This design was run with a modified .lib file in place of the original IHP SG13G2 PDK's. Gate delays, capacitances and power were changed (see the excerpt below), so these are not the results of the original IHP SG13G2. The PDK's .lef, .gds and wire RC files are unchanged.

===== config.mk =====
export PLATFORM = ihp-sg13g2
export DESIGN_NAME = mcs4_clock_gen
export DESIGN_NICKNAME = d
export VERILOG_FILES = /design/src/rtl/mcs4_pkg.sv /design/src/rtl/mcs4_poc_ctl.sv /design/src/rtl/mcs4_clock_gen.sv
export SDC_FILE = /design/constraint.sdc
export NUM_CORES = 1
export LEC_CHECK = 0
export BUFFER_PORTS_ARGS = -buffer_cell sg13g2_buf_2
export CAP_MARGIN = 0
export CORE_MARGIN = 18
export CORE_UTILIZATION = 52
export DETAILED_ROUTE_END_ITERATION = 16
export GPL_ROUTABILITY_DRIVEN = 0
export HOLD_SLACK_MARGIN = 0.1
export LIB_FILES = /design/modified/sg13g2_stdcell_typ_1p20V_25C.lib
export PLACE_DENSITY = 0.76
export SLEW_MARGIN = 10
export SYNTH_ARGS = -nofsm -noshare
export SYNTH_HDL_FRONTEND = slang
export SYNTH_HIERARCHICAL = 1
export SYNTH_SLANG_ARGS = --single-unit

===== constraint.sdc =====
create_clock -name sysclk -period 1.35 [get_ports sysclk]
set_clock_uncertainty 0.15 [all_clocks]
set_input_delay 0 -clock sysclk [delete_from_list [all_inputs] [get_ports sysclk]]
set_output_delay 0 -clock sysclk [all_outputs]
set_load 0.1 [all_outputs]

===== src/rtl/mcs4_pkg.sv =====
// mcs4_pkg: shared definitions for the MCS-4 two-phase clock generator.
//   state_t          phase FSM states (IDLE, PH1, GAP1, PH2, GAP2)
//   DEF_*_CYCLES     default phase/gap lengths in sysclk cycles
//   DEF_POC_PERIODS  default number of complete clock periods poc_pad is held
//   max_of4()        helper for sizing the shared phase counter
package mcs4_pkg;

  typedef enum logic [2:0] {
    IDLE,
    PH1,
    GAP1,
    PH2,
    GAP2
  } state_t;

  localparam int DEF_P1_CYCLES   = 8;
  localparam int DEF_G1_CYCLES   = 2;
  localparam int DEF_P2_CYCLES   = 8;
  localparam int DEF_G2_CYCLES   = 2;
  localparam int DEF_POC_PERIODS = 64;

  function automatic int max_of4(input int a, input int b, input int c, input int d);
    int m;
    m = a;
    if (b > m) m = b;
    if (c > m) m = c;
    if (d > m) m = d;
    return m;
  endfunction

endpackage


===== src/rtl/mcs4_poc_ctl.sv =====
// mcs4_poc_ctl: power-on-clear controller.
// Holds poc_pad high for POC_PERIODS complete clock periods after reset or
// after a poc_req pulse.
//   sysclk       in   system clock
//   rst_n        in   asynchronous active-low reset
//   poc_req      in   one-cycle pulse, restarts the POC sequence
//   period_done  in   strobe on the last GAP2 cycle of every period
//   poc_pad      out  power-on clear, active high (registered)
module mcs4_poc_ctl
  import mcs4_pkg::*;
#(
  parameter int POC_PERIODS = DEF_POC_PERIODS
) (
  input  logic sysclk,
  input  logic rst_n,
  input  logic poc_req,
  input  logic period_done,
  output logic poc_pad
);

  localparam int PW = $clog2(POC_PERIODS + 1);

  logic [PW-1:0] poc_cnt;

  // poc_req wins over a coincident period_done so a restart is never
  // shortened by one period. poc_pad drops on the same edge the count hits
  // zero, i.e. together with the last GAP2 exit.
  always_ff @(posedge sysclk or negedge rst_n) begin
    if (!rst_n) begin
      poc_cnt <= PW'(POC_PERIODS);
      poc_pad <= 1'b1;
    end else if (poc_req) begin
      poc_cnt <= PW'(POC_PERIODS);
      poc_pad <= 1'b1;
    end else if (period_done && poc_pad) begin
      poc_cnt <= poc_cnt - PW'(1);
      if (poc_cnt == PW'(1)) poc_pad <= 1'b0;
    end
  end

endmodule


===== src/rtl/mcs4_clock_gen.sv =====
// mcs4_clock_gen: two-phase non-overlapping clock source for the 4004 core.
// clk1_pad/clk2_pad are sysclk-synchronous levels used downstream as enables.
//   sysclk        in   system clock, all state on posedge
//   rst_n         in   asynchronous active-low reset
//   run           in   1 = free-running; 0 = halt at end of current period
//   step          in   one-cycle pulse; while halted runs exactly one period
//   poc_req       in   one-cycle pulse; restarts the power-on-clear sequence
//   clk1_pad      out  phase-1 clock level
//   clk2_pad      out  phase-2 clock level
//   poc_pad       out  power-on clear, active high
//   period_start  out  one-cycle pulse on the first sysclk of each PH1
//   halted        out  generator parked in IDLE
module mcs4_clock_gen
  import mcs4_pkg::*;
#(
  parameter int P1_CYCLES   = DEF_P1_CYCLES,
  parameter int G1_CYCLES   = DEF_G1_CYCLES,
  parameter int P2_CYCLES   = DEF_P2_CYCLES,
  parameter int G2_CYCLES   = DEF_G2_CYCLES,
  parameter int POC_PERIODS = DEF_POC_PERIODS
) (
  input  logic sysclk,
  input  logic rst_n,
  input  logic run,
  input  logic step,
  input  logic poc_req,
  output logic clk1_pad,
  output logic clk2_pad,
  output logic poc_pad,
  output logic period_start,
  output logic halted
);

  localparam int MAX_CYCLES = max_of4(P1_CYCLES, G1_CYCLES, P2_CYCLES, G2_CYCLES);
  localparam int CW = $clog2(MAX_CYCLES + 1);

  localparam logic [CW-1:0] P1_LOAD = CW'(P1_CYCLES - 1);
  localparam logic [CW-1:0] G1_LOAD = CW'(G1_CYCLES - 1);
  localparam logic [CW-1:0] P2_LOAD = CW'(P2_CYCLES - 1);
  localparam logic [CW-1:0] G2_LOAD = CW'(G2_CYCLES - 1);

  state_t        state;
  logic [CW-1:0] phase_cnt;
  logic          step_pending;
  logic          go;
  logic          cnt_zero;
  logic          period_done;

  // The generator keeps running through the whole POC sequence even when
  // run is low, so the core sees clocks while it is being cleared.
  assign go          = run | poc_pad | step_pending;
  assign cnt_zero    = (phase_cnt == '0);
  assign period_done = (state == GAP2) && cnt_zero;

  mcs4_poc_ctl #(
    .POC_PERIODS (POC_PERIODS)
  ) u_poc_ctl (
    .sysclk      (sysclk),
    .rst_n       (rst_n),
    .poc_req     (poc_req),
    .period_done (period_done),
    .poc_pad     (poc_pad)
  );

  // Phase FSM. Outputs are registered alongside the state so each clock
  // level changes on the same edge as the state it belongs to.
  // step is only latched while parked in IDLE: once the stepped period has
  // begun, further pulses of a burst are dropped, so a burst yields one
  // period. Entering PH1 clears step_pending after the latch assignment, so
  // a pulse landing on the consuming edge merges into that period.
  always_ff @(posedge sysclk or negedge rst_n) begin
    if (!rst_n) begin
      state        <= IDLE;
      phase_cnt    <= '0;
      step_pending <= 1'b0;
      clk1_pad     <= 1'b0;
      clk2_pad     <= 1'b0;
      period_start <= 1'b0;
      halted       <= 1'b0;
    end else begin
      period_start <= 1'b0;
      if (step && state == IDLE) step_pending <= 1'b1;

      case (state)
        IDLE: begin
          if (go) begin
            state        <= PH1;
            phase_cnt    <= P1_LOAD;
            clk1_pad     <= 1'b1;
            period_start <= 1'b1;
            halted       <= 1'b0;
            step_pending <= 1'b0;
          end else begin
            halted <= 1'b1;
          end
        end

        PH1: begin
          if (cnt_zero) begin
            state     <= GAP1;
            phase_cnt <= G1_LOAD;
            clk1_pad  <= 1'b0;
          end else begin
            phase_cnt <= phase_cnt - CW'(1);
          end
        end

        GAP1: begin
          if (cnt_zero) begin
            state     <= PH2;
            phase_cnt <= P2_LOAD;
            clk2_pad  <= 1'b1;
          end else begin
            phase_cnt <= phase_cnt - CW'(1);
          end
        end

        PH2: begin
          if (cnt_zero) begin
            state     <= GAP2;
            phase_cnt <= G2_LOAD;
            clk2_pad  <= 1'b0;
          end else begin
            phase_cnt <= phase_cnt - CW'(1);
          end
        end

        GAP2: begin
          if (cnt_zero) begin
            if (go) begin
              state        <= PH1;
              phase_cnt    <= P1_LOAD;
              clk1_pad     <= 1'b1;
              period_start <= 1'b1;
              step_pending <= 1'b0;
            end else begin
              state  <= IDLE;
              halted <= 1'b1;
            end
          end else begin
            phase_cnt <= phase_cnt - CW'(1);
          end
        end

        default: begin
          state     <= IDLE;
          phase_cnt <= '0;
          clk1_pad  <= 1'b0;
          clk2_pad  <= 1'b0;
        end
      endcase
    end
  end

endmodule


===== ihp-sg13g2_excerpts/config.mk =====
# Excerpt of ihp-sg13g2/config.mk
# The design's config.mk overrides what is set with ?=.
export DONT_USE_CELLS += \
sg13g2_lgcp_1 \
sg13g2_sighold \
sg13g2_slgcp_1 \
sg13g2_dfrbp_2
export CORE_MARGIN ?= 17.5
export PLACE_DENSITY ?= 0.65
export MIN_ROUTING_LAYER    ?= Metal2
export MAX_ROUTING_LAYER    ?= Metal5

===== ihp-sg13g2_excerpts/tech.lef =====
# Excerpt of ihp-sg13g2/lef/sg13g2_tech.lef
LAYER Metal2
  TYPE ROUTING ;
  DIRECTION VERTICAL ;
  PITCH 0.48 ;
  WIDTH 0.20 ;
END Metal2
LAYER Metal3
  TYPE ROUTING ;
  DIRECTION HORIZONTAL ;
  PITCH 0.42 ;
  WIDTH 0.20 ;
END Metal3
LAYER Metal4
  TYPE ROUTING ;
  DIRECTION VERTICAL ;
  PITCH 0.48 ;
  WIDTH 0.20 ;
END Metal4
LAYER Metal5
  TYPE ROUTING ;
  DIRECTION HORIZONTAL ;
  PITCH 0.42 ;
  WIDTH 0.20 ;
END Metal5
# Excerpt of ihp-sg13g2/lef/sg13g2_stdcell.lef
SITE CoreSite
  CLASS CORE ;
  SIZE 0.48 BY 3.78 ;
END CoreSite

===== ihp-sg13g2_excerpts/setRC.tcl =====
# Excerpt of ihp-sg13g2/setRC.tcl
# Resistance in kohm and capacitance in pF, per um of wire. Final timing uses extracted values instead.
set_layer_rc -layer Metal2 -resistance 2.53519E-03 -capacitance 1.69121E-04
set_layer_rc -layer Metal3 -resistance 1.54329E-03 -capacitance 1.82832E-04
set_layer_rc -layer Metal4 -resistance 6.31424E-04 -capacitance 1.66454E-04
set_layer_rc -layer Metal5 -resistance 6.84051E-04 -capacitance 8.57431E-05
set_wire_rc -signal -resistance 2.07259E-03 -capacitance 1.73072E-04
set_wire_rc -clock -resistance 2.48603E-03 -capacitance 1.44812E-04

===== ihp-sg13g2_excerpts/modified/cells.lib =====
/* modified .lib: these are not the original PDK's values */
/* Excerpt of the modified library that the flow read. Cells: for some kinds of gate, the type with
   the most total area after synthesis (run 1). Some cells of the worst setup path after layout (run
   1) are included. Delay tables are given for some arcs of that path, cut to the rows and columns
   near its slews and loads. Where several tables fit an arc's edges, the slowest sets its delay;
   tables that set no delay on this path are left out. The other tables are samples, cut to their
   first index points. Everything else is left out. */
/* /design/modified/sg13g2_stdcell_typ_1p20V_25C.lib (modified) */
library (sg13g2_stdcell_typ_1p20V_25C) {
  delay_model : table_lookup;
  capacitive_load_unit (1,pf);
  leakage_power_unit : "1pW";
  time_unit : "1ns";
  voltage_unit : "1V";
  nom_voltage : 1.2;
  power_lut_template (POWER_7x7ds1) {
    variable_1 : input_transition_time;
    variable_2 : total_output_net_capacitance;
  }
  lu_table_template (TIMING_DELAY_7x7ds1) {
    variable_1 : input_net_transition;
    variable_2 : total_output_net_capacitance;
  }
  power_lut_template (passive_POWER_7x1ds1) {
    variable_1 : input_transition_time;
  }
  cell (sg13g2_a21oi_1) {
    area : 9.072;
    cell_leakage_power : 157.978;
    pin (Y) {
      direction : "output";
      function : "!((A1*A2)+B1)";
      max_capacitance : 0.3;
      timing () {
        related_pin : "A1";
        timing_sense : negative_unate;
        timing_type : combinational;
        cell_rise (TIMING_DELAY_7x7ds1) {
          index_1 ("0.0186, 0.0966");
          index_2 ("0.001, 0.0234, 0.039");
          values ( \
            "0.0333062, 0.126879, 0.190803", \
            "0.0515799, 0.149925, 0.214149" \
          );
        }
      }
    }
    pin (A1) {
      direction : "input";
      capacitance : 0.0030742;
      rise_capacitance : 0.00304564;
      fall_capacitance : 0.00310276;
    }
    pin (A2) {
      direction : "input";
      capacitance : 0.00311048;
      rise_capacitance : 0.00315774;
      fall_capacitance : 0.00306322;
    }
    pin (B1) {
      direction : "input";
      capacitance : 0.00293586;
      rise_capacitance : 0.00300778;
      fall_capacitance : 0.00286395;
    }
  }
  cell (sg13g2_buf_1) {
    area : 7.2576;
    cell_leakage_power : 177.61;
    pin (X) {
      direction : "output";
      function : "A";
      max_capacitance : 0.3;
      timing () {
        related_pin : "A";
        timing_sense : positive_unate;
        timing_type : combinational;
        cell_rise (TIMING_DELAY_7x7ds1) {
          index_1 ("0.0186, 0.0966");
          index_2 ("0.001, 0.0234");
          values ( \
            "0.0511919, 0.118774", \
            "0.0854635, 0.153705" \
          );
        }
      }
    }
    pin (A) {
      direction : "input";
      capacitance : 0.0024671;
      rise_capacitance : 0.00249908;
      fall_capacitance : 0.00243511;
    }
  }
  cell (sg13g2_dfrbpq_1) {
    area : 48.9888;
    cell_leakage_power : 617.724;
    pin (Q) {
      direction : "output";
      function : "IQ";
      max_capacitance : 0.3;
      timing () {
        related_pin : "CLK";
        timing_sense : non_unate;
        timing_type : rising_edge;
        cell_fall (TIMING_DELAY_7x7ds1) {
          index_1 ("0.0186, 0.0966");
          index_2 ("0.001, 0.0234");
          values ( \
            "0.171256, 0.232121", \
            "0.213002, 0.274007" \
          );
        }
      }
    }
    pin (CLK) {
      direction : "input";
      capacitance : 0.00229883;
      rise_capacitance : 0.00246456;
      fall_capacitance : 0.00210549;
      internal_power () {
        rise_power (passive_POWER_7x1ds1) {
          index_1 ("0.0186, 0.0966, 0.174");
          values ( \
            "0.00673855, 0.0065029, 0.00651901" \
          );
        }
      }
    }
    pin (D) {
      direction : "input";
      capacitance : 0.00117828;
      rise_capacitance : 0.00116991;
      fall_capacitance : 0.00118667;
    }
    pin (RESET_B) {
      direction : "input";
      capacitance : 0.00422193;
      rise_capacitance : 0.00423017;
      fall_capacitance : 0.00421506;
    }
    ff (IQ,IQN) {
      clear : "RESET_B'";
      clocked_on : "CLK";
      next_state : "D";
    }
  }
  cell (sg13g2_inv_1) {
    area : 5.4432;
    cell_leakage_power : 73.7137;
    pin (Y) {
      direction : "output";
      function : "!(A)";
      max_capacitance : 0.3;
      timing () {
        related_pin : "A";
        timing_sense : negative_unate;
        timing_type : combinational;
        cell_rise (TIMING_DELAY_7x7ds1) {
          index_1 ("0.0186, 0.0966");
          index_2 ("0.001, 0.0234");
          values ( \
            "0.0191252, 0.0789541", \
            "0.0370451, 0.118462" \
          );
        }
      }
    }
    pin (A) {
      direction : "input";
      capacitance : 0.00306817;
      rise_capacitance : 0.00312354;
      fall_capacitance : 0.00301281;
    }
  }
  cell (sg13g2_mux2_1) {
    area : 18.144;
    cell_leakage_power : 300.534;
    pin (X) {
      direction : "output";
      function : "(!S*A0)+(S*A1)";
      max_capacitance : 0.3;
      timing () {
        related_pin : "S";
        timing_sense : negative_unate;
        timing_type : combinational;
        when : "(A0 * !A1)";
        cell_fall (TIMING_DELAY_7x7ds1) {
          index_1 ("0.0966, 0.174");
          index_2 ("0.001, 0.0234");
          values ( \
            "0.163392, 0.226097", \
            "0.183603, 0.246195" \
          );
        }
      }
    }
    pin (A0) {
      direction : "input";
      capacitance : 0.00283616;
      rise_capacitance : 0.00287947;
      fall_capacitance : 0.00279284;
    }
    pin (A1) {
      direction : "input";
      capacitance : 0.0029423;
      rise_capacitance : 0.00298544;
      fall_capacitance : 0.00289917;
    }
    pin (S) {
      direction : "input";
      capacitance : 0.00515132;
      rise_capacitance : 0.00519852;
      fall_capacitance : 0.00510411;
    }
  }
  cell (sg13g2_nand2_1) {
    area : 7.2576;
    cell_leakage_power : 72.3086;
    pin (Y) {
      direction : "output";
      function : "!(A*B)";
      max_capacitance : 0.3;
    }
    pin (A) {
      direction : "input";
      capacitance : 0.00242418;
      rise_capacitance : 0.00245922;
      fall_capacitance : 0.00238914;
    }
    pin (B) {
      direction : "input";
      capacitance : 0.00250162;
      rise_capacitance : 0.00260067;
      fall_capacitance : 0.00240257;
    }
  }
  cell (sg13g2_nand2b_2) {
    area : 14.5152;
    pin (Y) {
      direction : "output";
      function : "!(!A_N*B)";
      max_capacitance : 0.6;
      timing () {
        related_pin : "B";
        timing_sense : negative_unate;
        timing_type : combinational;
        cell_fall (TIMING_DELAY_7x7ds1) {
          index_1 ("0.0966, 0.174, 0.3294");
          index_2 ("0.001, 0.0468");
          values ( \
            "0.029129, 0.102226", \
            "0.036146, 0.123753", \
            "0.0456691, 0.157621" \
          );
        }
      }
    }
    pin (A_N) {
      direction : "input";
      capacitance : 0.00184773;
      rise_capacitance : 0.00187496;
      fall_capacitance : 0.00182052;
    }
    pin (B) {
      direction : "input";
      capacitance : 0.00471715;
      rise_capacitance : 0.00479504;
      fall_capacitance : 0.00463927;
    }
  }
  cell (sg13g2_nor2_1) {
    area : 7.2576;
    cell_leakage_power : 92.0451;
    pin (Y) {
      direction : "output";
      function : "!(A+B)";
      max_capacitance : 0.3;
      internal_power () {
        related_pin : "B";
        rise_power (POWER_7x7ds1) {
          index_1 ("0.0186, 0.0966, 0.174");
          index_2 ("0.001, 0.0234");
          values ( \
            "0.00150292, 0.00178403", \
            "0.00144679, 0.0016136", \
            "0.00155047, 0.00159872" \
          );
        }
      }
    }
    pin (A) {
      direction : "input";
      capacitance : 0.00249336;
      rise_capacitance : 0.00246999;
      fall_capacitance : 0.00251673;
    }
    pin (B) {
      direction : "input";
      capacitance : 0.00239363;
      rise_capacitance : 0.00245407;
      fall_capacitance : 0.00233318;
    }
  }
  cell (sg13g2_nor3_2) {
    area : 16.3296;
    pin (Y) {
      direction : "output";
      function : "!(A+B+C)";
      max_capacitance : 0.6;
      timing () {
        related_pin : "B";
        timing_sense : negative_unate;
        timing_type : combinational;
        cell_rise (TIMING_DELAY_7x7ds1) {
          index_1 ("0.0186, 0.0966");
          index_2 ("0.001, 0.0468, 0.078");
          values ( \
            "0.0698733, 0.290947, 0.439177", \
            "0.0963831, 0.322367, 0.471182" \
          );
        }
      }
    }
    pin (A) {
      direction : "input";
      capacitance : 0.00472295;
      rise_capacitance : 0.00466901;
      fall_capacitance : 0.00477689;
    }
    pin (B) {
      direction : "input";
      capacitance : 0.00471648;
      rise_capacitance : 0.00471512;
      fall_capacitance : 0.00471782;
    }
    pin (C) {
      direction : "input";
      capacitance : 0.00456892;
      rise_capacitance : 0.00470938;
      fall_capacitance : 0.00442844;
    }
  }
  cell (sg13g2_nor4_2) {
    area : 21.7728;
    pin (Y) {
      direction : "output";
      function : "!(A+B+C+D)";
      max_capacitance : 0.6;
      timing () {
        related_pin : "B";
        timing_sense : negative_unate;
        timing_type : combinational;
        cell_rise (TIMING_DELAY_7x7ds1) {
          index_1 ("0.0186, 0.0966");
          index_2 ("0.001, 0.0468");
          values ( \
            "0.114914, 0.411706", \
            "0.142314, 0.440541" \
          );
        }
      }
    }
    pin (A) {
      direction : "input";
      capacitance : 0.00472228;
      rise_capacitance : 0.00466773;
      fall_capacitance : 0.00477683;
    }
    pin (B) {
      direction : "input";
      capacitance : 0.00468807;
      rise_capacitance : 0.00467384;
      fall_capacitance : 0.00470229;
    }
    pin (C) {
      direction : "input";
      capacitance : 0.00465109;
      rise_capacitance : 0.00467412;
      fall_capacitance : 0.00462806;
    }
    pin (D) {
      direction : "input";
      capacitance : 0.00453786;
      rise_capacitance : 0.00468932;
      fall_capacitance : 0.00438639;
    }
  }
  cell (sg13g2_o21ai_1) {
    area : 9.072;
    cell_leakage_power : 243.149;
    pin (Y) {
      direction : "output";
      function : "!((A1+A2)*B1)";
      max_capacitance : 0.3;
      timing () {
        related_pin : "A1";
        timing_sense : negative_unate;
        timing_type : combinational;
        cell_rise (TIMING_DELAY_7x7ds1) {
          index_1 ("0.0186, 0.0966");
          index_2 ("0.001, 0.0234");
          values ( \
            "0.0507995, 0.169957", \
            "0.0724647, 0.194584" \
          );
        }
      }
      internal_power () {
        related_pin : "B1";
        rise_power (POWER_7x7ds1) {
          index_1 ("0.0186, 0.0966, 0.174");
          index_2 ("0.001, 0.0234");
          values ( \
            "0.000914854, 0.00119228", \
            "0.000832005, 0.00106478", \
            "0.000912103, 0.000986637" \
          );
        }
      }
    }
    pin (A1) {
      direction : "input";
      capacitance : 0.00330412;
      rise_capacitance : 0.0033949;
      fall_capacitance : 0.00321334;
    }
    pin (A2) {
      direction : "input";
      capacitance : 0.00327379;
      rise_capacitance : 0.00345699;
      fall_capacitance : 0.00309059;
    }
    pin (B1) {
      direction : "input";
      capacitance : 0.00314544;
      rise_capacitance : 0.00323363;
      fall_capacitance : 0.00305725;
    }
  }
  cell (sg13g2_or4_1) {
    area : 14.5152;
    cell_leakage_power : 121.627;
    pin (X) {
      direction : "output";
      function : "(A+B+C+D)";
      max_capacitance : 0.3;
      timing () {
        related_pin : "A";
        timing_sense : positive_unate;
        timing_type : combinational;
        cell_fall (TIMING_DELAY_7x7ds1) {
          index_1 ("0.0186, 0.0966");
          index_2 ("0.001, 0.0234");
          values ( \
            "0.180735, 0.265093", \
            "0.206135, 0.290472" \
          );
        }
      }
    }
    pin (A) {
      direction : "input";
      capacitance : 0.00302778;
      rise_capacitance : 0.00304319;
      fall_capacitance : 0.00301238;
    }
    pin (B) {
      direction : "input";
      capacitance : 0.00292167;
      rise_capacitance : 0.00296273;
      fall_capacitance : 0.00288061;
    }
    pin (C) {
      direction : "input";
      capacitance : 0.00288334;
      rise_capacitance : 0.00294298;
      fall_capacitance : 0.0028237;
    }
    pin (D) {
      direction : "input";
      capacitance : 0.00278728;
      rise_capacitance : 0.00290929;
      fall_capacitance : 0.00266527;
    }
  }
  cell (sg13g2_xnor2_1) {
    area : 14.5152;
    cell_leakage_power : 186.976;
    pin (Y) {
      direction : "output";
      function : "!(A^B)";
      max_capacitance : 0.3;
      timing () {
        related_pin : "A";
        timing_sense : non_unate;
        timing_type : combinational;
        cell_rise (TIMING_DELAY_7x7ds1) {
          index_1 ("0.0186, 0.0966, 0.174");
          index_2 ("0.001, 0.0234, 0.039");
          values ( \
            "0.0592917, 0.203192, 0.301218", \
            "0.0893122, 0.238255, 0.336678", \
            "0.107961, 0.26854, 0.367813" \
          );
        }
      }
    }
    pin (A) {
      direction : "input";
      capacitance : 0.00567801;
      rise_capacitance : 0.00571153;
      fall_capacitance : 0.00564449;
    }
    pin (B) {
      direction : "input";
      capacitance : 0.00513919;
      rise_capacitance : 0.00516071;
      fall_capacitance : 0.00511768;
    }
  }
}

Results with the modified .lib:
==> The excerpt's cells in the synthesized netlist (run 1) <==
{ "synth_cells_by_type": {"columns": ["cell", "count", "total_area_um2"], "rows": [
  ["dfrbpq_1", 20, 979.8],
  ["o21ai_1", 11, 99.8],
  ["nor2_1", 13, 94.3],
  ["nand2_1", 11, 79.8],
  ["a21oi_1", 8, 72.6],
  ["mux2_1", 4, 72.6],
  ["xnor2_1", 4, 58.1],
  ["nor3_2", 3, 49.0],
  ["inv_1", 8, 43.5],
  ["nor4_2", 2, 43.5],
  ["or4_1", 3, 43.5],
  ["buf_1", 5, 36.3],
  ["other types (13)", 33, 346.4],
  ["total", 125, 2019.3]
]} }

==> Worst setup path after layout (run 1), arc by arc <==
Loads are pin plus wire capacitance. Wire resistance can move a delay away from a plain table lookup.
{ "layout_launch": {"path_type": "reg-to-reg", "launch_clk_at_ns": 0.1906} }
{ "layout_arcs": {"columns": ["cell", "pins", "edge_in_out", "input_wire_delay_ns", "input_transition_ns", "load_pF", "arc_delay_ns", "t_out_ns"], "rows": [
  ["dfrbpq_1", "CLK->Q", "rise->fall", 0.0000, 0.0474, 0.0072, 0.2036, 0.3942],
  ["or4_1", "A->X", "fall->fall", 0.0000, 0.0348, 0.0109, 0.2231, 0.6173],
  ["nor3_2", "B->Y", "fall->rise", 0.0001, 0.0638, 0.0127, 0.1423, 0.7597],
  ["nand2b_2", "B->Y", "rise->fall", 0.0002, 0.1231, 0.0363, 0.0916, 0.8515],
  ["nor4_2", "B->Y", "fall->rise", 0.0002, 0.0806, 0.0060, 0.1694, 1.0212],
  ["mux2_1", "S->X", "rise->fall", 0.0000, 0.1234, 0.0015, 0.1717, 1.1929]
]} }
{ "layout_path_end": {"arrival_time_ns": 1.1929, "t_required_ns": 1.2750, "path_slack_ns": 0.0820} }

Results with the modified .lib:
==> impl_metrics.env, run 1 <==
export IMPL_status="completed"
export IMPL_synth_nets=130
export IMPL_die_height_um=98.3
export IMPL_min_to="clk2_pad"
export IMPL_routed_wirelength_mm=3.16
export IMPL_start_util=0.539
export IMPL_wl_per_cell_um=20.6
export IMPL_cap_violations=0
export IMPL_grt_pass1_wl_mm=5.36
export IMPL_root_buffer="buf_2"
export IMPL_tap_cells=0
export IMPL_crit_buf_inv=0
export IMPL_h_tree_depth=2
export IMPL_diodes=0
export IMPL_tightest_slew_ns=0.223
export IMPL_overflow=0
export IMPL_setup_violations=0
export IMPL_hold_violations=0
export IMPL_yosysSeqAreaShare=0.485
export IMPL_synth_area_leaders="dfrbpq_1 (49%), o21ai_1 (4.9%), nor2_1 (4.7%)"
export IMPL_fin_crit_sh=0.939
export IMPL_r2r_start="phase_cnt[1]"
export IMPL_crit_chain="or4_1 -> nor3_2 -> nand2b_2 -> nor4_2 -> mux2_1"
export IMPL_die_area_um2=9670
export IMPL_maxSlewViolCount=0
export IMPL_leakage_nw=136
export IMPL_io_pins=10
export IMPL_crit_path_end_kind="flip-flop"
export IMPL_cts_buffers_inserted=5
export IMPL_finish_net_count=160
export IMPL_groute_usage_overall=0.0518
export IMPL_critical_path_class="reg2reg"
export IMPL_clk_pin_slew_worst_paths_ns=0.05
export IMPL_antenna_found_initial=0
export IMPL_syn_avg_cell_area_um2=16.2
export IMPL_critPathSlowestCell="or4_1"
export IMPL_clk_latency_ns=0.19
export IMPL_viasPerCell=6.07
export IMPL_tritoncts="built"
export IMPL_synthCells=125
export IMPL_reg2reg_depth=5
export IMPL_critPathTopFamily="simple AND/OR/NAND/NOR gates"
export IMPL_postCtsSetupRepairBufs=0
export IMPL_coreArea_um2=3740
export IMPL_seq_power_share=0.448
export IMPL_drt_iter0_drc=57
export IMPL_via_count=928
export IMPL_num_rows=16
export IMPL_synth_area_um2=2020
export IMPL_area_growth_pct=13.5
export IMPL_portBuffers=9
export IMPL_drt_pass1_iterations=4
export IMPL_postPlaceCellArea_um2=2170
export IMPL_final_core_util=0.612
export IMPL_synth_yosys_warnings=4
export IMPL_worst_setup_path_start_kind="flip-flop"
export IMPL_combPwrFrac=0.441
export IMPL_r2r_end="u_poc_ctl/poc_cnt[5]"
export IMPL_hp_class="reg2reg"
export IMPL_min_path_cells=2
export IMPL_reg2reg_slack_ns=0.08
export IMPL_synth_seq_cells=20
export IMPL_route_detailed_drc=0
export IMPL_fanout_violations=0
export IMPL_power_switching_mw=0.592
export IMPL_ant_nets=0
export IMPL_synth_top_area_frac=0.485
export IMPL_period_minus_slack_ns=1.27
export IMPL_fin_area_um2=2290
export IMPL_required_ns=1.27
export IMPL_cts_buffer_depth=2
export IMPL_grt_pass1_vias=948
export IMPL_clock_sinks=20
export IMPL_intPower_mw=0.829
export IMPL_synthDistinctLibCells=25
export IMPL_critPathArrivalTime_ns=1.19
export IMPL_slowest_delay_ns=0.22
export IMPL_final_fill_count=187
export IMPL_yosysTopAreaCell="dfrbpq_1"
export IMPL_cp_max_fo=8
export IMPL_drive_above_1_share=0.176
export IMPL_post_dp_hpwl_mm=2.44
export IMPL_fmax_ghz=0.789
export IMPL_hp_start="clk2_pad"
export IMPL_peakVddDrop_mv=6.44
export IMPL_clkPwrFrac=0.111
export IMPL_dieWidth_um=98.3
export IMPL_grt_max_degree=9
export IMPL_p_per_area_nw_per_um2=620
export IMPL_relSlewSlack=0.911
export IMPL_switching_share=0.416
registers in the layout, summed over array words and instances (netlist names):
signal and flops:
u_poc_ctl/poc_cnt 7, step_pending 1, clk2_pad 1, phase_cnt 4
u_poc_ctl/poc_pad 1, state 3, period_start 1, clk1_pad 1
halted 1
final cells by class:
type | count | area, um^2 | share of cell area
clock buffer | 5 | 45.4 | 0.0198
inverter | 8 | 43.5 | 0.0190
multi-input combinational | 91 | 958 | 0.418
sequential | 20 | 982 | 0.428
timing repair buffer | 29 | 263 | 0.115
cell usage in the layout (no fill, tap or decap), drive strengths merged:
master / n
a21o: 1
a21oi: 8
a22oi: 3
buf: 30
dfrbpq: 20
dlygate4sd3: 4
inv: 8
mux2: 4
nand2: 11
nand2b: 3
nand3: 3
nand3b: 2
nor2: 15
nor2b: 5
nor3: 5
nor4: 5
o21ai: 11
or2: 5
or3: 3
or4: 3
xnor2: 4
cells in the mapped netlist:
master,number
nor4_1,3
nand3b_1,2
dfrbpq_1,20
nor3_2,3
nor2_2,2
or2_1,2
or4_1,3
nand2_1,11
or2_2,3
xnor2_1,4
nand2b_1,3
mux2_1,4
nor2b_1,5
nor4_2,2
a21o_1,1
inv_1,8
nor2_1,13
a22oi_1,3
buf_4,1
buf_1,5
a21oi_1,8
or3_1,3
nor3_1,2
o21ai_1,11
nand3_1,3
power by group through the flow:
stage / registers, mW / clock network [mW] / logic [mW]
after CTS: 0.637 / 0.164 / 0.623
after global routing: 0.648 / 0.192 / 0.699
after global placement: 0.641 / 0 / 0.604
after floorplan: 0.787 / 0 / 0.300
after detailed placement: 0.645 / 0 / 0.615
final: 0.637 / 0.158 / 0.626
repair_timing:
action	in CTS	in global routing
hold buffers	4	0
gates resized for setup	0	3
endpoints found under the hold margin	21	0
setup endpoints to repair	0	4
cells by family after synthesis:
kind of cell | Yosys count | synth area share
flops | 20 | 0.485
mux | 4 | 0.0359
simple gates | 60 | 0.296
xor+xnor | 4 | 0.0288
buf+inv | 14 | 0.0467
compound gates | 23 | 0.108
per-layer routing:
metal   vias to the layer above  wire length, um  part of all wire  track usage
Metal5                        -                0                 0            0
Metal4                        0              113             0.036            0
Metal3                       27             1370              0.43       0.0793
Metal2                      401             1680              0.53        0.135
Metal1                      500                -                 -            -
worst max path at each step:
stage / from / end / slack (ns) / cells after the start
finish: phase_cnt[1] / u_poc_ctl/poc_cnt[5] / 0.08 / 5
global route: phase_cnt[1] / u_poc_ctl/poc_cnt[5] / -0.007 / 5
CTS: phase_cnt[0] / u_poc_ctl/poc_cnt[5] / 0.003 / 5
detailed placement: phase_cnt[1] / u_poc_ctl/poc_cnt[5] / 0.001 / 5
global placement: phase_cnt[1] / u_poc_ctl/poc_cnt[5] / 0.06 / 5
floorplan: phase_cnt[0] / u_poc_ctl/poc_cnt[5] / 0.03 / 6
tightest hold or removal path, delay by kind of cell (launching register included):
kind | cells | cell delay, ns
AND/OR/NAND/NOR | 1 | 0.03
flip-flops | 1 | 0.22
AO/OA/AOI/OAI | 1 | 0.03
per-stage QoR:
stage	power, mW	setup slack (ns)	hold slack, ns	TNS [ns]	std cells
floorplan	1.09	0.0329	-0.0423	0	125
global placement	1.24	0.0608	0.00195	0	144
detailed placement	1.26	0.00113	0.00823	0	144
CTS	1.42	0.00315	0.162	0	153
global route	1.54	-0.00736	0.178	-0.00736	153
finish	1.42	0.0820	0.155	0	153
(Power assumes the default switching activity.)
==> run 2, diff against run 1 <==
Settings changed: CORE_AREA set to 18 18 81 84, CORE_MARGIN 18 to not set, CORE_UTILIZATION 52 to not set, DIE_AREA set to 0 0 99 102, PLACE_DENSITY 0.76 to 0.73, SYNTH_HIERARCHICAL 1 to not set.
Results with the modified .lib:
==> impl_metrics.env, run 2 <==
export IMPL_status="completed"
export IMPL_r2r_start="phase_cnt[0]"
export IMPL_cts_resized=0
export IMPL_cp_endpoint="u_poc_ctl.poc_cnt[3]"
export IMPL_cap_violations=0
export IMPL_hp_class="reg2reg"
export IMPL_reg2reg_slack_ns=0.11
export IMPL_largest_reg_flops=7
export IMPL_portBuffers=9
export IMPL_yosys_top_cells_count="dfrbpq_1 (20), nor2_1 (17), o21ai_1 (13)"
export IMPL_p_per_area_nw_per_um2=640
export IMPL_coreArea_um2=4010
export IMPL_critical_path_class="reg2reg"
export IMPL_io_pins=10
export IMPL_path_depth=5
export IMPL_leakage_nw=163
export IMPL_synth_seq_cells=20
export IMPL_critPathArrivalTime_ns=1.16
export IMPL_viasPerCell=6.14
export IMPL_wl_per_cell_um=21.5
export IMPL_relSlewSlack=0.896
export IMPL_crit_path_end_kind="flip-flop"
export IMPL_period_minus_slack_ns=1.24
export IMPL_critPathTopFamily="simple AND/OR/NAND/NOR gates"
export IMPL_synth_nets=123
export IMPL_tightest_slew_ns=0.260
export IMPL_route_detailed_drc=0
export IMPL_syn_avg_cell_area_um2=16.4
export IMPL_die_area_um2=10100
export IMPL_grt_pass1_vias=868
export IMPL_grt_pass1_wl_mm=5.02
export IMPL_fin_setup_tns_ns=0
export IMPL_yosysTopAreaCell="dfrbpq_1"
export IMPL_multi_input_area_um2=905
export IMPL_groute_usage_overall=0.0463
export IMPL_cts_buffers_inserted=5
export IMPL_crit_buf_inv=0
export IMPL_yosysSeqAreaShare=0.506
export IMPL_synthCells=118
export IMPL_synthMostInstantiatedCell="dfrbpq_1"
export IMPL_required_ns=1.27
export IMPL_peakVddDrop_mv=7.61
export IMPL_slowest_delay_ns=0.25
export IMPL_die_height_um=102
export IMPL_synth_yosys_warnings=1
export IMPL_synthDistinctLibCells=26
export IMPL_via_count=860
export IMPL_largest_register="u_poc_ctl.poc_cnt"
export IMPL_dieWidth_um=99
export IMPL_clk_pin_slew_worst_paths_ns=0.06
export IMPL_area_growth_pct=11.0
export IMPL_postPlaceCellArea_um2=2040
export IMPL_hold_violations=0
export IMPL_grt_max_degree=9
export IMPL_h_tree_depth=2
export IMPL_clock_sinks=20
export IMPL_routed_wirelength_mm=3.01
export IMPL_rsz0062_at_grt="false"
export IMPL_cp_startpoint="phase_cnt[0]"
export IMPL_fin_area_um2=2150
export IMPL_finish_net_count=147
export IMPL_layout_commonest_cell="dfrbpq_1"
export IMPL_fanout_violations=0
export IMPL_crit_chain="nor4_2 -> nand4_1 -> or2_1 -> xor2_1 -> nor2_2"
export IMPL_tap_cells=0
export IMPL_ant_nets=0
export IMPL_maxSlewViolCount=0
export IMPL_regArea_um2=980
export IMPL_top_regs="u_poc_ctl.poc_cnt x7, phase_cnt x4, state x3"
export IMPL_setup_violations=0
export IMPL_fin_crit_sh=0.919
export IMPL_tritoncts="built"
export IMPL_root_buffer="buf_2"
export IMPL_final_fill_count=238
export IMPL_synth_area_leaders="dfrbpq_1 (51%), nor2_1 (6.4%), o21ai_1 (6.1%)"
export IMPL_drt_iter0_drc=76
export IMPL_drive_above_1_share=0.136
export IMPL_r2r_end="u_poc_ctl.poc_cnt[3]"
export IMPL_post_dp_hpwl_mm=2.19
export IMPL_diodes=0
export IMPL_critPathSlowestCell="dfrbpq_1"
export IMPL_synth_area_um2=1940
export IMPL_synth_ff_type="dfrbpq_1"
export IMPL_cp_max_fo=7
export IMPL_drt_pass1_iterations=4
export IMPL_start_util=0.483
export IMPL_worst_setup_path_start_kind="flip-flop"
export IMPL_num_rows=17
export IMPL_clk_latency_ns=0.20
export IMPL_synth_top_area_frac=0.506
export IMPL_fmax_ghz=0.806
export IMPL_antenna_found_initial=0
export IMPL_overflow=0
export IMPL_final_cell_mix="dfrbpq_1 (20), nor2_1 (17), buf_2 (14)"
export IMPL_reg2reg_depth=5
export IMPL_cts_buffer_depth=2
## run 2: changes by cell type after synthesis, moves of 2 or more
cell	delta
buf_1	-2
inv_1	-5
mux2_1	-3
nand2_1	-2
nand3_1	+2
nand3b_1	-2
nor2_1	+4
nor3_1	-2
nor3_2	-2
nor4_1	-2
o21ai_1	+2
or2_1	+2
or2_2	-3
xor2_1	+2
## run 2: worst min-delay path by stage
stage	slack, ns	end	depth (start not counted)	startpoint
finish	0.15	halted	2	halted
global route	0.17	halted	2	halted
CTS	0.15	halted	2	halted
detailed placement	0.03	u_poc_ctl.poc_pad	2	poc_req
global placement	0.02	u_poc_ctl.poc_pad	2	poc_req
floorplan	-0.1	u_poc_ctl.poc_cnt[0]	1	poc_req
## run 2: where the power goes
part	internal [mW]	switching, mW	total (mW)
combinational	0.145	0.387	0.532
sequential	0.601	0.0802	0.681
clock	0.0521	0.113	0.165
## run 2: cells by family after synthesis
kind of cell | count (synthesis) | share of synthesized area
mux | 1 | 0.00936
buf+inv | 7 | 0.0272
xor+xnor | 6 | 0.0449
compound gates | 29 | 0.146
flops | 20 | 0.506
simple gates | 55 | 0.267
## run 2: worst reg2reg max path: stages (launching register included)
cell	delay [ns]
dfrbpq_1	0.25
nor4_2	0.18
nand4_1	0.20
or2_1	0.17
xor2_1	0.12
nor2_2	0.05
## run 2: area by class of cell
cell class                      instances  share of cell area
Sequential cell                        20               0.455
Multi-Input combinational cell         91               0.421
Clock buffer                            5              0.0211
Timing Repair Buffer                   21              0.0953
Inverter                                3             0.00759
## run 2: repair_timing
action | in CTS | in global routing
endpoints found under the hold margin | 17 | 0
hold buffers | 4 | 0
setup endpoints to repair | 0 | 0
setup buffers | 0 | 0
## run 2: through the flow
step           hold slack [ns]   util  setup WS (ns)  std cells  power (mW)
6_report                 0.147  0.537          0.110        140        1.38
4_1_cts                  0.152  0.537          0.112        140        1.38
3_3_place_gp            0.0202  0.509          0.161        131        1.20
3_5_place_dp            0.0252  0.509          0.130        131        1.21
2_1_floorplan           -0.100      -         0.0312        118        1.08
5_1_grt                  0.169  0.537         0.0138        140        1.48
## run 2: layer usage
metal	global-route usage	up-vias	wire (um)
Metal5	0	-	0
Metal1	-	470	-
Metal3	0.0751	12	1390
Metal4	0	0	65
Metal2	0.114	378	1550
==> run 3, diff against run 2 <==
Settings changed: RECOVER_POWER set to 50.
Results with the modified .lib:
==> impl_metrics.env, run 3 (synthesis results as in run 2) <==
export IMPL_regArea_um2=980
export IMPL_clock_sinks=20
export IMPL_switching_share=0.421
export IMPL_r2r_start="phase_cnt[0]"
export IMPL_wl_per_cell_um=21.5
export IMPL_final_core_util=0.535
export IMPL_critical_path_class="reg2reg"
export IMPL_via_count=856
export IMPL_io_pins=10
export IMPL_relSlewSlack=0.826
export IMPL_portBuffers=9
export IMPL_area_growth_pct=10.8
export IMPL_worst_setup_path_start_kind="flip-flop"
export IMPL_postCtsSetupRepairBufs=0
export IMPL_post_dp_hpwl_mm=2.19
export IMPL_finish_net_count=147
export IMPL_cp_max_fo=7
export IMPL_status="completed"
export IMPL_clk_pin_slew_worst_paths_ns=0.06
export IMPL_peakVddDrop_mv=7.57
export IMPL_rsz0062_at_grt="false"
export IMPL_p_per_area_nw_per_um2=640
export IMPL_largest_reg_flops=7
export IMPL_tap_cells=0
export IMPL_overflow=0
export IMPL_grt_max_degree=9
export IMPL_clkPwrFrac=0.119
export IMPL_drt_iter0_drc=73
export IMPL_wl_metal4_um=75
export IMPL_ant_nets=0
export IMPL_num_rows=17
export IMPL_cts_buffers_inserted=5
export IMPL_clk_latency_ns=0.20
export IMPL_diodes=0
export IMPL_combPwrFrac=0.385
export IMPL_fin_setup_tns_ns=0
export IMPL_top_regs="u_poc_ctl.poc_cnt x7, phase_cnt x4, state x3"
export IMPL_fanout_violations=0
export IMPL_drt_pass1_iterations=4
export IMPL_seq_power_share=0.495
export IMPL_reg2reg_slack_ns=0.11
export IMPL_hold_violations=0
export IMPL_crit_buf_inv=0
export IMPL_intPower_mw=0.795
export IMPL_drive_above_1_share=0.114
export IMPL_power_switching_mw=0.579
export IMPL_period_minus_slack_ns=1.24
export IMPL_required_ns=1.27
export IMPL_final_fill_count=240
export IMPL_critPathSlowestCell="dfrbpq_1"
export IMPL_cap_violations=0
export IMPL_antenna_found_initial=0
export IMPL_final_cell_mix="dfrbpq_1 (20), nor2_1 (17), o21ai_1 (13)"
export IMPL_routed_wirelength_mm=3.01
export IMPL_critPathTopFamily="simple AND/OR/NAND/NOR gates"
export IMPL_dieWidth_um=99
export IMPL_path_depth=5
export IMPL_fmax_ghz=0.806
export IMPL_hp_start="halted"
export IMPL_cts_hold_buf=4
export IMPL_setup_violations=0
export IMPL_fin_crit_sh=0.919
export IMPL_crit_path_end_kind="flip-flop"
export IMPL_hp_class="reg2reg"
export IMPL_start_util=0.483
export IMPL_holdWs_ns=0.145
export IMPL_coreArea_um2=4010
export IMPL_postPlaceCellArea_um2=2040
export IMPL_multi_input_area_um2=905
export IMPL_critPathArrivalTime_ns=1.16
export IMPL_maxSlewViolCount=0
export IMPL_root_buffer="buf_2"
export IMPL_reg2reg_depth=5
export IMPL_grt_pass1_vias=868
export IMPL_metal2_length_mm=1.54
export IMPL_grt_pass1_wl_mm=5.02
export IMPL_tightest_slew_ns=0.436
export IMPL_layout_commonest_cell="dfrbpq_1"
export IMPL_crit_chain="nor4_2 -> nand4_1 -> or2_1 -> xor2_1 -> nor2_2"
export IMPL_fin_area_um2=2150
export IMPL_cp_startpoint="phase_cnt[0]"
export IMPL_largest_register="u_poc_ctl.poc_cnt"
export IMPL_die_height_um=102
export IMPL_die_area_um2=10100
export IMPL_leakage_nw=163
export IMPL_tritoncts="built"
export IMPL_dr_wl_metal3_mm=1.40
export IMPL_groute_usage_overall=0.0463
export IMPL_min_path_cells=2
export IMPL_cts_resized=0
export IMPL_cts_buffer_depth=2
export IMPL_h_tree_depth=2
export IMPL_viasPerCell=6.11
export IMPL_route_detailed_drc=0
export IMPL_slowest_delay_ns=0.25
==> run 3: worst paths after layout <==
check	to
hold / removal	halted
setup reg to reg	u_poc_ctl.poc_cnt[3]
hold reg to reg	halted
max in group asynchronous	phase_cnt[0]
setup / recovery	u_poc_ctl.poc_cnt[3]
min in group asynchronous	clk2_pad
==> run 3: final cells by class <==
class,instances,area share
flip-flops and latches,20,0.456
inverters,3,0.00761
clock buffers,5,0.0211
repair buffers,21,0.0930
multi-input cells,91,0.422
==> run 3: power groups by stage <==
| stage | Combinational [mW] | Sequential (mW) | Clock [mW] |
|---|---|---|---|
| final | 0.529 | 0.681 | 0.164 |
| after global routing | 0.590 | 0.695 | 0.194 |
| after CTS | 0.529 | 0.681 | 0.171 |
| after detailed placement | 0.520 | 0.689 | 0 |
| after global placement | 0.512 | 0.686 | 0 |
| after floorplan | 0.253 | 0.822 | 0 |
==> run 3: per-layer routing <==
metal	share of wire	global-route usage	up-vias
Metal4	0.025	0	0
Metal1	-	-	470
Metal5	0	0	-
Metal2	0.51	0.114	378
Metal3	0.46	0.0751	8
==> run 3: per-stage QoR <==
stage | cells | worst slack, ns | total power [mW]
2_1_floorplan | 118 | 0.0312 | 1.08
3_3_place_gp | 131 | 0.161 | 1.20
3_5_place_dp | 131 | 0.130 | 1.21
4_1_cts | 140 | 0.112 | 1.38
5_1_grt | 140 | 0.0138 | 1.48
6_report | 140 | 0.109 | 1.37
==> run 3: worst register-to-register path, stage by stage, from the launching register on <==
cell and delay, ns:
dfrbpq_1 0.25, nor4_2 0.18, nand4_1 0.20, or2_1 0.17, xor2_1 0.12, nor2_2 0.05
